===== config.mk =====
export PLATFORM = ihp-sg13g2
export DESIGN_NAME = fp_sub_seq
export DESIGN_NICKNAME = d
export VERILOG_FILES = /design/src/rtl/fp_pkg.sv /design/src/rtl/fp_unpack.sv /design/src/rtl/fp_sub_seq.sv
export SDC_FILE = /design/constraint.sdc
export NUM_CORES = 1
export LEC_CHECK = 0
export ABC_AREA = 1
export BUFFER_PORTS_ARGS = -buffer_cell sg13g2_buf_2
export CAP_MARGIN = 20
export CORE_UTILIZATION = 45
export CTS_CLUSTER_SIZE = 8
export DETAILED_ROUTE_END_ITERATION = 12
export SYNTH_ARGS = -nofsm -noshare
export SYNTH_HDL_FRONTEND = slang
export SYNTH_SLANG_ARGS = --single-unit

===== constraint.sdc =====
create_clock -name clk -period 6.7 [get_ports clk]
set_input_delay 1.675 -clock clk [delete_from_list [all_inputs] [get_ports clk]]
set_output_delay 1.675 -clock clk [all_outputs]
set_load 0.02 [all_outputs]

===== src/rtl/fp_pkg.sv =====
// fp_pkg: shared binary32 types, constants and FSM states for the FP datapath
package fp_pkg;
  typedef enum logic [2:0] {S_IDLE, S_ALIGN, S_ADD, S_NORM, S_DONE} state_t;
  localparam logic [7:0] FP_EXP_MAX = 8'hFF;
  localparam int FP_BIAS = 127;
  localparam logic [31:0] FP_QNAN = 32'h7FC00000;
  localparam logic [31:0] FP_POS_INF = 32'h7F800000;
  typedef struct packed {
    logic sign;
    logic [7:0] exp;
    logic [22:0] frac;
  } fp32_t;
endpackage


===== src/rtl/fp_unpack.sv =====
// fp_unpack: classify a binary32 operand, flush denormals, prepend the hidden bit
module fp_unpack (
  input  logic [31:0] x,
  input  logic        neg,
  output logic        sign,
  output logic [7:0]  exp,
  output logic [23:0] man,
  output logic        is_inf,
  output logic        is_nan
);
  import fp_pkg::*;
  fp32_t f;
  logic is_zero;
  assign f = x;
  assign is_zero = f.exp == 8'd0;
  assign sign = f.sign ^ neg;
  assign exp = f.exp;
  assign man = is_zero ? 24'd0 : {1'b1, f.frac};
  assign is_inf = f.exp == FP_EXP_MAX && f.frac == 23'd0;
  assign is_nan = f.exp == FP_EXP_MAX && f.frac != 23'd0;
endmodule


===== src/rtl/fp_sub_seq.sv =====
// fp_sub_seq: multi-cycle binary32 subtractor (align / add / normalize) behind valid/ready
module fp_sub_seq (
  input  logic        clk,
  input  logic        rst_n,
  input  logic        in_valid,
  output logic        in_ready,
  input  logic [31:0] a,
  input  logic [31:0] b,
  output logic        out_valid,
  input  logic        out_ready,
  output logic [31:0] result,
  output logic        overflow,
  output logic        underflow
);
  import fp_pkg::*;
  state_t state, state_d;
  logic sa, sb, sr, sub, sa_d, sb_d, sr_d, sub_d;
  logic [7:0] ea, eb, ea_d, eb_d, diff;
  logic [23:0] ma, mb, ma_d, mb_d, small_m;
  logic [24:0] sum;
  logic [31:0] res_d, spec_res;
  logic ovf_d, unf_d, a_big, spec_nan;
  logic ua_s, ub_s, ua_inf, ub_inf, ua_nan, ub_nan;
  logic [7:0] ua_e, ub_e;
  logic [23:0] ua_m, ub_m;

  fp_unpack u_unpack_a (.x(a), .neg(1'b0), .sign(ua_s), .exp(ua_e), .man(ua_m), .is_inf(ua_inf), .is_nan(ua_nan));
  fp_unpack u_unpack_b (.x(b), .neg(1'b1), .sign(ub_s), .exp(ub_e), .man(ub_m), .is_inf(ub_inf), .is_nan(ub_nan));

  assign in_ready = state == S_IDLE;
  assign out_valid = state == S_DONE;
  assign spec_nan = ua_nan | ub_nan | (ua_inf & ub_inf & (ua_s != ub_s));
  assign spec_res = spec_nan ? FP_QNAN : FP_POS_INF | {ua_inf ? ua_s : ub_s, 31'd0};
  assign a_big = {ea, ma} >= {eb, mb};
  assign diff = a_big ? ea - eb : eb - ea;
  assign small_m = a_big ? mb : ma;
  assign sum = sub ? {1'b0, ma} - {1'b0, mb} : {1'b0, ma} + {1'b0, mb};

  // Next-state and datapath updates; b arrives already negated so the core only adds
  always_comb begin
    state_d = state;
    sa_d = sa;
    sb_d = sb;
    sr_d = sr;
    sub_d = sub;
    ea_d = ea;
    eb_d = eb;
    ma_d = ma;
    mb_d = mb;
    res_d = result;
    ovf_d = overflow;
    unf_d = underflow;
    case (state)
      S_IDLE: if (in_valid) begin
        sa_d = ua_s;
        sb_d = ub_s;
        ea_d = ua_e;
        eb_d = ub_e;
        ma_d = ua_m;
        mb_d = ub_m;
        ovf_d = 1'b0;
        unf_d = 1'b0;
        if (ua_e == FP_EXP_MAX || ub_e == FP_EXP_MAX) begin
          res_d = spec_res;
          state_d = S_DONE;
        end else state_d = S_ALIGN;
      end
      S_ALIGN: begin
        sr_d = a_big ? sa : sb;
        sub_d = sa ^ sb;
        ea_d = a_big ? ea : eb;
        ma_d = a_big ? ma : mb;
        mb_d = diff >= 8'd25 ? 24'd0 : small_m >> diff;
        state_d = S_ADD;
      end
      S_ADD: if (sum[24]) begin
        ma_d = sum[24:1];
        ea_d = ea + 8'd1;
        if (ea == 8'd254) begin
          res_d = FP_POS_INF | {sr, 31'd0};
          ovf_d = 1'b1;
          state_d = S_DONE;
        end else state_d = S_NORM;
      end else if (sum == 25'd0) begin
        res_d = 32'd0;
        state_d = S_DONE;
      end else begin
        ma_d = sum[23:0];
        state_d = S_NORM;
      end
      S_NORM: if (ma[23]) begin
        res_d = {sr, ea, ma[22:0]};
        state_d = S_DONE;
      end else if (ea > 8'd1) begin
        ma_d = ma << 1;
        ea_d = ea - 8'd1;
      end else begin
        res_d = {sr, 31'd0};
        unf_d = 1'b1;
        state_d = S_DONE;
      end
      S_DONE: if (out_ready) state_d = S_IDLE;
      default: state_d = S_IDLE;
    endcase
  end

  // State register
  always_ff @(posedge clk or negedge rst_n) begin
    if (!rst_n) state <= S_IDLE;
    else state <= state_d;
  end

  // Operand, working and result registers
  always_ff @(posedge clk or negedge rst_n) begin
    if (!rst_n) begin
      sa <= 1'b0;
      sb <= 1'b0;
      sr <= 1'b0;
      sub <= 1'b0;
      ea <= 8'd0;
      eb <= 8'd0;
      ma <= 24'd0;
      mb <= 24'd0;
      result <= 32'd0;
      overflow <= 1'b0;
      underflow <= 1'b0;
    end else begin
      sa <= sa_d;
      sb <= sb_d;
      sr <= sr_d;
      sub <= sub_d;
      ea <= ea_d;
      eb <= eb_d;
      ma <= ma_d;
      mb <= mb_d;
      result <= res_d;
      overflow <= ovf_d;
      underflow <= unf_d;
    end
  end
endmodule


===== ihp-sg13g2_excerpts/config.mk =====
# From ihp-sg13g2/config.mk (excerpt)
# The design's config.mk overrides what is set with ?=.
export DONT_USE_CELLS += \
sg13g2_lgcp_1 \
sg13g2_sighold \
sg13g2_slgcp_1 \
sg13g2_dfrbp_2
export MIN_ROUTING_LAYER    ?= Metal2
export MAX_ROUTING_LAYER    ?= Metal5

===== ihp-sg13g2_excerpts/tech.lef =====
# From ihp-sg13g2/lef/sg13g2_tech.lef (excerpt)
LAYER Metal2
  TYPE ROUTING ;
  DIRECTION VERTICAL ;
  PITCH 0.48 ;
  WIDTH 0.20 ;
END Metal2
LAYER Metal3
  TYPE ROUTING ;
  DIRECTION HORIZONTAL ;
  PITCH 0.42 ;
  WIDTH 0.20 ;
END Metal3
LAYER Metal4
  TYPE ROUTING ;
  DIRECTION VERTICAL ;
  PITCH 0.48 ;
  WIDTH 0.20 ;
END Metal4
LAYER Metal5
  TYPE ROUTING ;
  DIRECTION HORIZONTAL ;
  PITCH 0.42 ;
  WIDTH 0.20 ;
END Metal5
# From ihp-sg13g2/lef/sg13g2_stdcell.lef (excerpt)
SITE CoreSite
  CLASS CORE ;
  SIZE 0.48 BY 3.78 ;
END CoreSite

===== ihp-sg13g2_excerpts/setRC.tcl =====
# From ihp-sg13g2/setRC.tcl (excerpt)
# kohm/um and pF/um, for estimates until the routed wires are extracted.
set_layer_rc -layer Metal2 -resistance 2.53519E-03 -capacitance 1.69121E-04
set_layer_rc -layer Metal3 -resistance 1.54329E-03 -capacitance 1.82832E-04
set_layer_rc -layer Metal4 -resistance 6.31424E-04 -capacitance 1.66454E-04
set_layer_rc -layer Metal5 -resistance 6.84051E-04 -capacitance 8.57431E-05
set_wire_rc -signal -resistance 2.07259E-03 -capacitance 1.73072E-04
set_wire_rc -clock -resistance 2.48603E-03 -capacitance 1.44812E-04

===== ihp-sg13g2_excerpts/cells.lib =====
/* An excerpt, not the whole library; the values are those that the flow read. It holds, for a
   selection of cell families, the type with the most total area after synthesis. It also covers
   part of the worst setup path after layout. Some of that path's arcs have their delay table, with
   only the index points near the path's slews and loads. Of an arc's conditions, only those that
   set its delay on the path are kept. Other cells, attributes and tables are omitted. */
/* ihp-sg13g2/lib/sg13g2_stdcell_typ_1p20V_25C.lib */
library (sg13g2_stdcell_typ_1p20V_25C) {
  delay_model : table_lookup;
  capacitive_load_unit (1,pf);
  leakage_power_unit : "1pW";
  time_unit : "1ns";
  voltage_unit : "1V";
  nom_temperature : 25;
  nom_voltage : 1.2;
  operating_conditions (sg13g2_stdcell_typ_1p20V_25C) {
    process : 1;
    temperature : 25;
    voltage : 1.2;
  }
  lu_table_template (TIMING_DELAY_7x7ds1) {
    variable_1 : input_net_transition;
    variable_2 : total_output_net_capacitance;
  }
  cell (sg13g2_a21oi_1) {
    area : 9.072;
    cell_leakage_power : 114.477;
    pin (Y) {
      direction : "output";
      function : "!((A1*A2)+B1)";
    }
    pin (A1) {
      direction : "input";
      capacitance : 0.00301392;
    }
    pin (A2) {
      direction : "input";
      capacitance : 0.00304949;
    }
    pin (B1) {
      direction : "input";
      capacitance : 0.00287829;
    }
  }
  cell (sg13g2_buf_1) {
    area : 7.2576;
    pin (X) {
      direction : "output";
      function : "A";
      timing () {
        related_pin : "A";
        timing_sense : positive_unate;
        timing_type : combinational;
        cell_fall (TIMING_DELAY_7x7ds1) {
          index_1 ("0.0966, 0.174, 0.3294");
          index_2 ("0.001, 0.0234, 0.039, 0.0648");
          values ( \
            "0.0854813, 0.142136, 0.177085, 0.234525", \
            "0.105421, 0.163464, 0.198522, 0.256115", \
            "0.132725, 0.194589, 0.229552, 0.287209" \
          );
        }
      }
    }
    pin (A) {
      direction : "input";
      capacitance : 0.00226339;
    }
  }
  cell (sg13g2_dfrbpq_1) {
    area : 48.9888;
    cell_leakage_power : 510.516;
    pin (Q) {
      direction : "output";
      function : "IQ";
      timing () {
        related_pin : "CLK";
        timing_sense : non_unate;
        timing_type : rising_edge;
        cell_fall (TIMING_DELAY_7x7ds1) {
          index_1 ("0.0186, 0.0966");
          index_2 ("0.039, 0.0648");
          values ( \
            "0.243731, 0.300859", \
            "0.281603, 0.338701" \
          );
        }
      }
    }
    pin (CLK) {
      direction : "input";
      capacitance : 0.00276968;
    }
    pin (D) {
      direction : "input";
      capacitance : 0.00141962;
    }
    pin (RESET_B) {
      direction : "input";
      capacitance : 0.00508666;
    }
    ff (IQ,IQN) {
      clear : "RESET_B'";
      clocked_on : "CLK";
      next_state : "D";
    }
  }
  cell (sg13g2_inv_2) {
    area : 7.2576;
    pin (Y) {
      direction : "output";
      function : "!(A)";
      timing () {
        related_pin : "A";
        timing_sense : negative_unate;
        timing_type : combinational;
        cell_fall (TIMING_DELAY_7x7ds1) {
          index_1 ("0.0186, 0.0966");
          index_2 ("0.001, 0.0468");
          values ( \
            "0.0173028, 0.0716669", \
            "0.0342181, 0.117249" \
          );
        }
      }
    }
    pin (A) {
      direction : "input";
      capacitance : 0.00567488;
    }
  }
  cell (sg13g2_nand2_1) {
    area : 7.2576;
    cell_leakage_power : 81.2456;
    pin (Y) {
      direction : "output";
      function : "!(A*B)";
      timing () {
        related_pin : "A";
        timing_sense : negative_unate;
        timing_type : combinational;
        cell_fall (TIMING_DELAY_7x7ds1) {
          index_1 ("0.0186, 0.0966, 0.174");
          index_2 ("0.001, 0.0234");
          values ( \
            "0.0301493, 0.124142", \
            "0.0529312, 0.165599", \
            "0.0657727, 0.201198" \
          );
        }
      }
    }
    pin (A) {
      direction : "input";
      capacitance : 0.00288593;
    }
    pin (B) {
      direction : "input";
      capacitance : 0.00297812;
    }
  }
  cell (sg13g2_nand2_2) {
    area : 10.8864;
    pin (Y) {
      direction : "output";
      function : "!(A*B)";
      timing () {
        related_pin : "A";
        timing_sense : negative_unate;
        timing_type : combinational;
        cell_rise (TIMING_DELAY_7x7ds1) {
          index_1 ("0.0966, 0.174, 0.3294");
          index_2 ("0.001, 0.0468");
          values ( \
            "0.0389719, 0.129352", \
            "0.0479238, 0.162963", \
            "0.0586559, 0.215349" \
          );
        }
      }
    }
    pin (A) {
      direction : "input";
      capacitance : 0.00559162;
    }
    pin (B) {
      direction : "input";
      capacitance : 0.00571313;
    }
  }
  cell (sg13g2_nor2_1) {
    area : 7.2576;
    cell_leakage_power : 82.9235;
    pin (Y) {
      direction : "output";
      function : "!(A+B)";
    }
    pin (A) {
      direction : "input";
      capacitance : 0.00304068;
    }
    pin (B) {
      direction : "input";
      capacitance : 0.00291906;
    }
  }
  cell (sg13g2_nor2_2) {
    area : 10.8864;
    pin (Y) {
      direction : "output";
      function : "!(A+B)";
      timing () {
        related_pin : "A";
        timing_sense : negative_unate;
        timing_type : combinational;
        cell_rise (TIMING_DELAY_7x7ds1) {
          index_1 ("0.0966, 0.174, 0.3294");
          index_2 ("0.001, 0.0234");
          values ( \
            "0.0627281, 0.136898", \
            "0.0745904, 0.16073", \
            "0.0886413, 0.198483" \
          );
        }
      }
    }
    pin (A) {
      direction : "input";
      capacitance : 0.00580332;
    }
    pin (B) {
      direction : "input";
      capacitance : 0.00560432;
    }
  }
  cell (sg13g2_xor2_1) {
    area : 14.5152;
    pin (X) {
      direction : "output";
      function : "(A^B)";
      timing () {
        related_pin : "B";
        timing_sense : positive_unate;
        timing_type : combinational;
        when : "!A";
        cell_rise (TIMING_DELAY_7x7ds1) {
          index_1 ("0.0186, 0.0966");
          index_2 ("0.001, 0.0234");
          values ( \
            "0.0748588, 0.203347", \
            "0.106176, 0.236836" \
          );
        }
      }
    }
    pin (A) {
      direction : "input";
      capacitance : 0.00574527;
    }
    pin (B) {
      direction : "input";
      capacitance : 0.00513561;
    }
  }
}

-- The excerpt's cells in the synthesized netlist
- cells by type (cell type ; number ; area (um2)):
    dfrbpq_1 ; 105 ; 5143.8
    nand2_1 ; 371 ; 2692.6
    nor2_1 ; 182 ; 1320.9
    a21oi_1 ; 116 ; 1052.4
    nand2_2 ; 72 ; 783.8
    buf_1 ; 59 ; 428.2
    nor2_2 ; 15 ; 163.3
    xor2_1 ; 7 ; 101.6
    inv_2 ; 7 ; 50.8
    other types (22) ; 671 ; 6307.1
    all cells ; 1605 ; 18044.5

-- Cell delays on the worst setup path of the routed design
Extracted parasitics: loads include the wires, and delays are computed at the effective capacitance, not at the whole load.
- path kind: reg2reg
- launch clock arrival: 0.2995 ns
- arcs (cell type ; pins ; edges ; input wire delay (ns) ; slew at the input (ns) ; fanout ; output load (pF) ; cell delay (ns)):
    dfrbpq_1 ; CLK -> Q ; rise -> fall ; 0.0000 ; 0.0311 ; 8 ; 0.0441 ; 0.2604
    nor2_2 ; A -> Y ; fall -> rise ; 0.0013 ; 0.1401 ; 3 ; 0.0120 ; 0.1092
    nand3_1 ; A -> Y ; rise -> fall ; 0.0001 ; 0.0838 ; 3 ; 0.0118 ; 0.1357
    nand3b_1 ; A_N -> Y ; fall -> fall ; 0.0001 ; 0.1237 ; 2 ; 0.0119 ; 0.1813
    nor2_2 ; B -> Y ; fall -> rise ; 0.0001 ; 0.1267 ; 3 ; 0.0130 ; 0.1029
    nand3_1 ; A -> Y ; rise -> fall ; 0.0001 ; 0.0850 ; 2 ; 0.0100 ; 0.1244
    nor2_2 ; B -> Y ; fall -> rise ; 0.0000 ; 0.1132 ; 3 ; 0.0142 ; 0.1041
    nand4_1 ; A -> Y ; rise -> fall ; 0.0002 ; 0.0874 ; 2 ; 0.0101 ; 0.1556
    nor2_2 ; B -> Y ; fall -> rise ; 0.0001 ; 0.1483 ; 2 ; 0.0107 ; 0.0992
    inv_2 ; A -> Y ; rise -> fall ; 0.0001 ; 0.0802 ; 1 ; 0.0062 ; 0.0394
    nor2_2 ; B -> Y ; fall -> rise ; 0.0000 ; 0.0257 ; 2 ; 0.0111 ; 0.0642
    inv_2 ; A -> Y ; rise -> fall ; 0.0001 ; 0.0666 ; 1 ; 0.0062 ; 0.0358
    [12 not listed] ; - ; - ; - ; - ; - ; - ; -
    xor2_1 ; B -> X ; rise -> rise ; 0.0000 ; 0.0474 ; 2 ; 0.0085 ; 0.1298
    nand2_1 ; B -> Y ; rise -> fall ; 0.0001 ; 0.0962 ; 1 ; 0.0066 ; 0.0857
    nor2_2 ; B -> Y ; fall -> rise ; 0.0000 ; 0.0548 ; 2 ; 0.0098 ; 0.0699
    nand3_1 ; C -> Y ; rise -> fall ; 0.0001 ; 0.0647 ; 2 ; 0.0126 ; 0.1443
    nand2_2 ; A -> Y ; fall -> rise ; 0.0001 ; 0.1256 ; 3 ; 0.0138 ; 0.0701
    nand3_1 ; A -> Y ; rise -> fall ; 0.0002 ; 0.0550 ; 4 ; 0.0197 ; 0.1737
    buf_1 ; A -> X ; fall -> fall ; 0.0002 ; 0.1828 ; 6 ; 0.0411 ; 0.2044
    buf_1 ; A -> X ; fall -> fall ; 0.0010 ; 0.1332 ; 5 ; 0.0300 ; 0.1667
    buf_1 ; A -> X ; fall -> fall ; 0.0004 ; 0.0992 ; 7 ; 0.0434 ; 0.1871
    buf_1 ; A -> X ; fall -> fall ; 0.0009 ; 0.1394 ; 8 ; 0.0442 ; 0.2002
    nand2_1 ; A -> Y ; fall -> rise ; 0.0003 ; 0.1419 ; 1 ; 0.0041 ; 0.0634
    nand2_1 ; A -> Y ; rise -> fall ; 0.0000 ; 0.0492 ; 1 ; 0.0040 ; 0.0527
- arrival time: 4.2559 ns
- data required time: 6.8854 ns
- setup slack: 2.6295 ns

==> impl_metrics.tcl <==
set metrics [dict create \
    ctsHoldBuffers 0 \
    yosysUniqueCellTypes 31 \
    chipHeight_um 235 \
    drc_errors 0 \
    finalWirelength_um 43500 \
    start_util_pct 46.0 \
    vias 10700 \
    path_class "reg2reg" \
    place_congestion 0.565 \
    antenna_left 0 \
    syn_area_sq_um 18000 \
    rsz0062_at_grt "false" \
    fanout_violations 1 \
    synth-main-ff-cell "dfrbpq_1" \
    cts_post_setup_buffers_inserted 0 \
    grt_overflow 0 \
    drv_cap 0 \
    fin_worst_skew_ps 5.12 \
    grt_start_max_net_pins 17 \
    final.min_clock_period_ps 4070 \
    avgRoutedWirePerCell_um 24.8 \
    ys_ff_latch 105 \
    die_x_um 235 \
    synth_warnings 1 \
    dr.pass1.iters 4 \
    final_cells 1754 \
    grtUsageTotal_pct 10.5 \
    grt_pass1_vias 10900 \
    clkLatencyLatePin_ps 300 \
    synthTopCellsByArea "dfrbpq_1 29%, nand2_1 15%, nand3_1 7.6%" \
    yosys.area.top_type "dfrbpq_1" \
    drt_first_iter_violations 636 \
    cp-start-kind "register" \
    grt_first_pass_wirelength_um 68700 \
    die_area_sq_um 55300 \
    setup_tns_ps 0 \
    yosysSeqAreaShare_pct 28.5 \
    h-tree-depth 4 \
    synthToLayoutAreaGrowth_pct 8.69 \
    min_path_type "reg2reg" \
    crit_slowest_cell "dfrbpq_1" \
    clockBufferDepth 2 \
    synth.top_cells.by_count "371 x nand2_1, 182 x nor2_1, 159 x inv_1" \
    coreArea_sq_um 39200 \
    drive_above_1_share_pct 12.3 \
    wl_metal4_um 1620 \
    max_freq_mhz 246 \
    period_share_pct 60.8 \
    post-dp-hpwl_um 37000 \
    arrival_ps 4260 \
    violations "max-fanout violations" \
    status "complete, but fails checks" \
    metal2_length_um 19900 \
    setup_violations 0 \
    max_stage_delay_ps 260 \
    hold_violations 0 \
    cp.required_ps 6890 \
    yosysTopAreaCellShare_pct 28.5 \
    cts_sinks 105 \
    crit_buf_inv 7 \
    final_nets 1817 \
    antenna_found_initial 0 \
    slew_violations 0 \
    numPlacedInstances 1730 \
    cts_resized 0 \
    crit_top_cell "nor2_2" \
    num-fill-cells 2549 \
    syn_nets 1673 \
    rows 52 \
    critical-path-top-delay-family "simple AND/OR/NAND/NOR gates" \
    cp-end-kind "register" \
    tightestPinTransition_ps 770 \
    syn_avg_cell_area_sq_um 11.2 \
    slew_headroom_pct 69.3 \
    rrSetupSlack_ps 2630 \
    clk_pin_slew_ps 30 \
    dr_wl_metal3_um 21800 \
    cts_made_buffers 17 \
    taps 0 \
    yosys.cell_count.top_type "nand2_1" \
    insertedDiodeCount 0 \
    ios 104 \
    cts_tree "built" \
    cts-root-buf "buf_8" \
    vias_per_cell 6.09 \
    synthCells 1605 \
    port_buffers 103 \
    crit_fanout 8 \
]
## path summary, 6_finish.rpt
kind | from | endpoint | cells after the start
worst max register to register | mb[1] | result[2] | 35
max in group asynchronous | rst_n | result[26] | 7
worst min register to register | result[12] | result[12] | 2
worst max-delay path | mb[1] | result[2] | 35
worst min-delay path | result[12] | result[12] | 2
min in group asynchronous | rst_n | mb[4] | 1
## worst min-delay path, stage by stage (launching register included)
cell,delay (ps)
dfrbpq_1,180
nand2_2,40
nand2_2,30
## stage by stage
stage | hold WS [ps] | utilization (%) | setup WS, ps | cell area [sq um]
2_1_floorplan | 277 | - | 3760 | 18000
3_3_place_gp | 276 | 48.0 | 2740 | 18800
3_5_place_dp | 278 | 48.0 | 2640 | 18800
4_1_cts | 289 | 50.0 | 2640 | 19600
5_1_grt | 295 | 50.0 | 2220 | 19600
6_report | 285 | 50.0 | 2630 | 19600
## cell type report
class                   count  area [sq um]  area share [%]
inverters                 166           916            4.67
flip-flops and latches    105          5140            26.2
clock inverters             7          38.1           0.194
repair buffers            207          1690            8.61
clock buffers              17           749            3.82
multi-input cells        1252         11100            56.5
## metal layers
metal	part of all wire (%)	track usage (%)
Metal5	0.34	0.114
Metal4	3.7	0.409
Metal3	50	19.1
Metal2	46	22.7
## cell usage in the layout (no fill, tap or decap), types with 17 or more instances in the layout
master and count:
nand2b_1 25, nor2b_1 31, dfrbpq_1 105, inv_1 166, buf_1 104, nand2_1 371, nor2_1 182, a22oi_1 41
nor3_1 17, o21ai_1 112, a221oi_1 25, xnor2_1 32, nand3_1 152, nand2_2 72, a21oi_1 116, buf_2 103
nor4_1 24
## registers in the layout, indices dropped and copies added (netlist names)
signal	flops
sub	1
ma	24
eb	8
state	3
ea	8
overflow	1
sr	1
underflow	1
sa	1
mb	24
result	32
sb	1
## kinds of logic (layout without fill, tap and decap cells)
group | after synthesis | in the layout | share of synthesized area [%]
xor+xnor | 39 | 39 | 3.14
mux | 3 | 3 | 0.302
buf+inv | 248 | 397 | 10.1
simple gates | 911 | 911 | 41.6
flops | 105 | 105 | 28.5
compound gates | 299 | 299 | 16.3
Power is left out: the tool's default activity adds up to more than one toggle a clock period on the data nets, which glitch-free logic cannot reach.
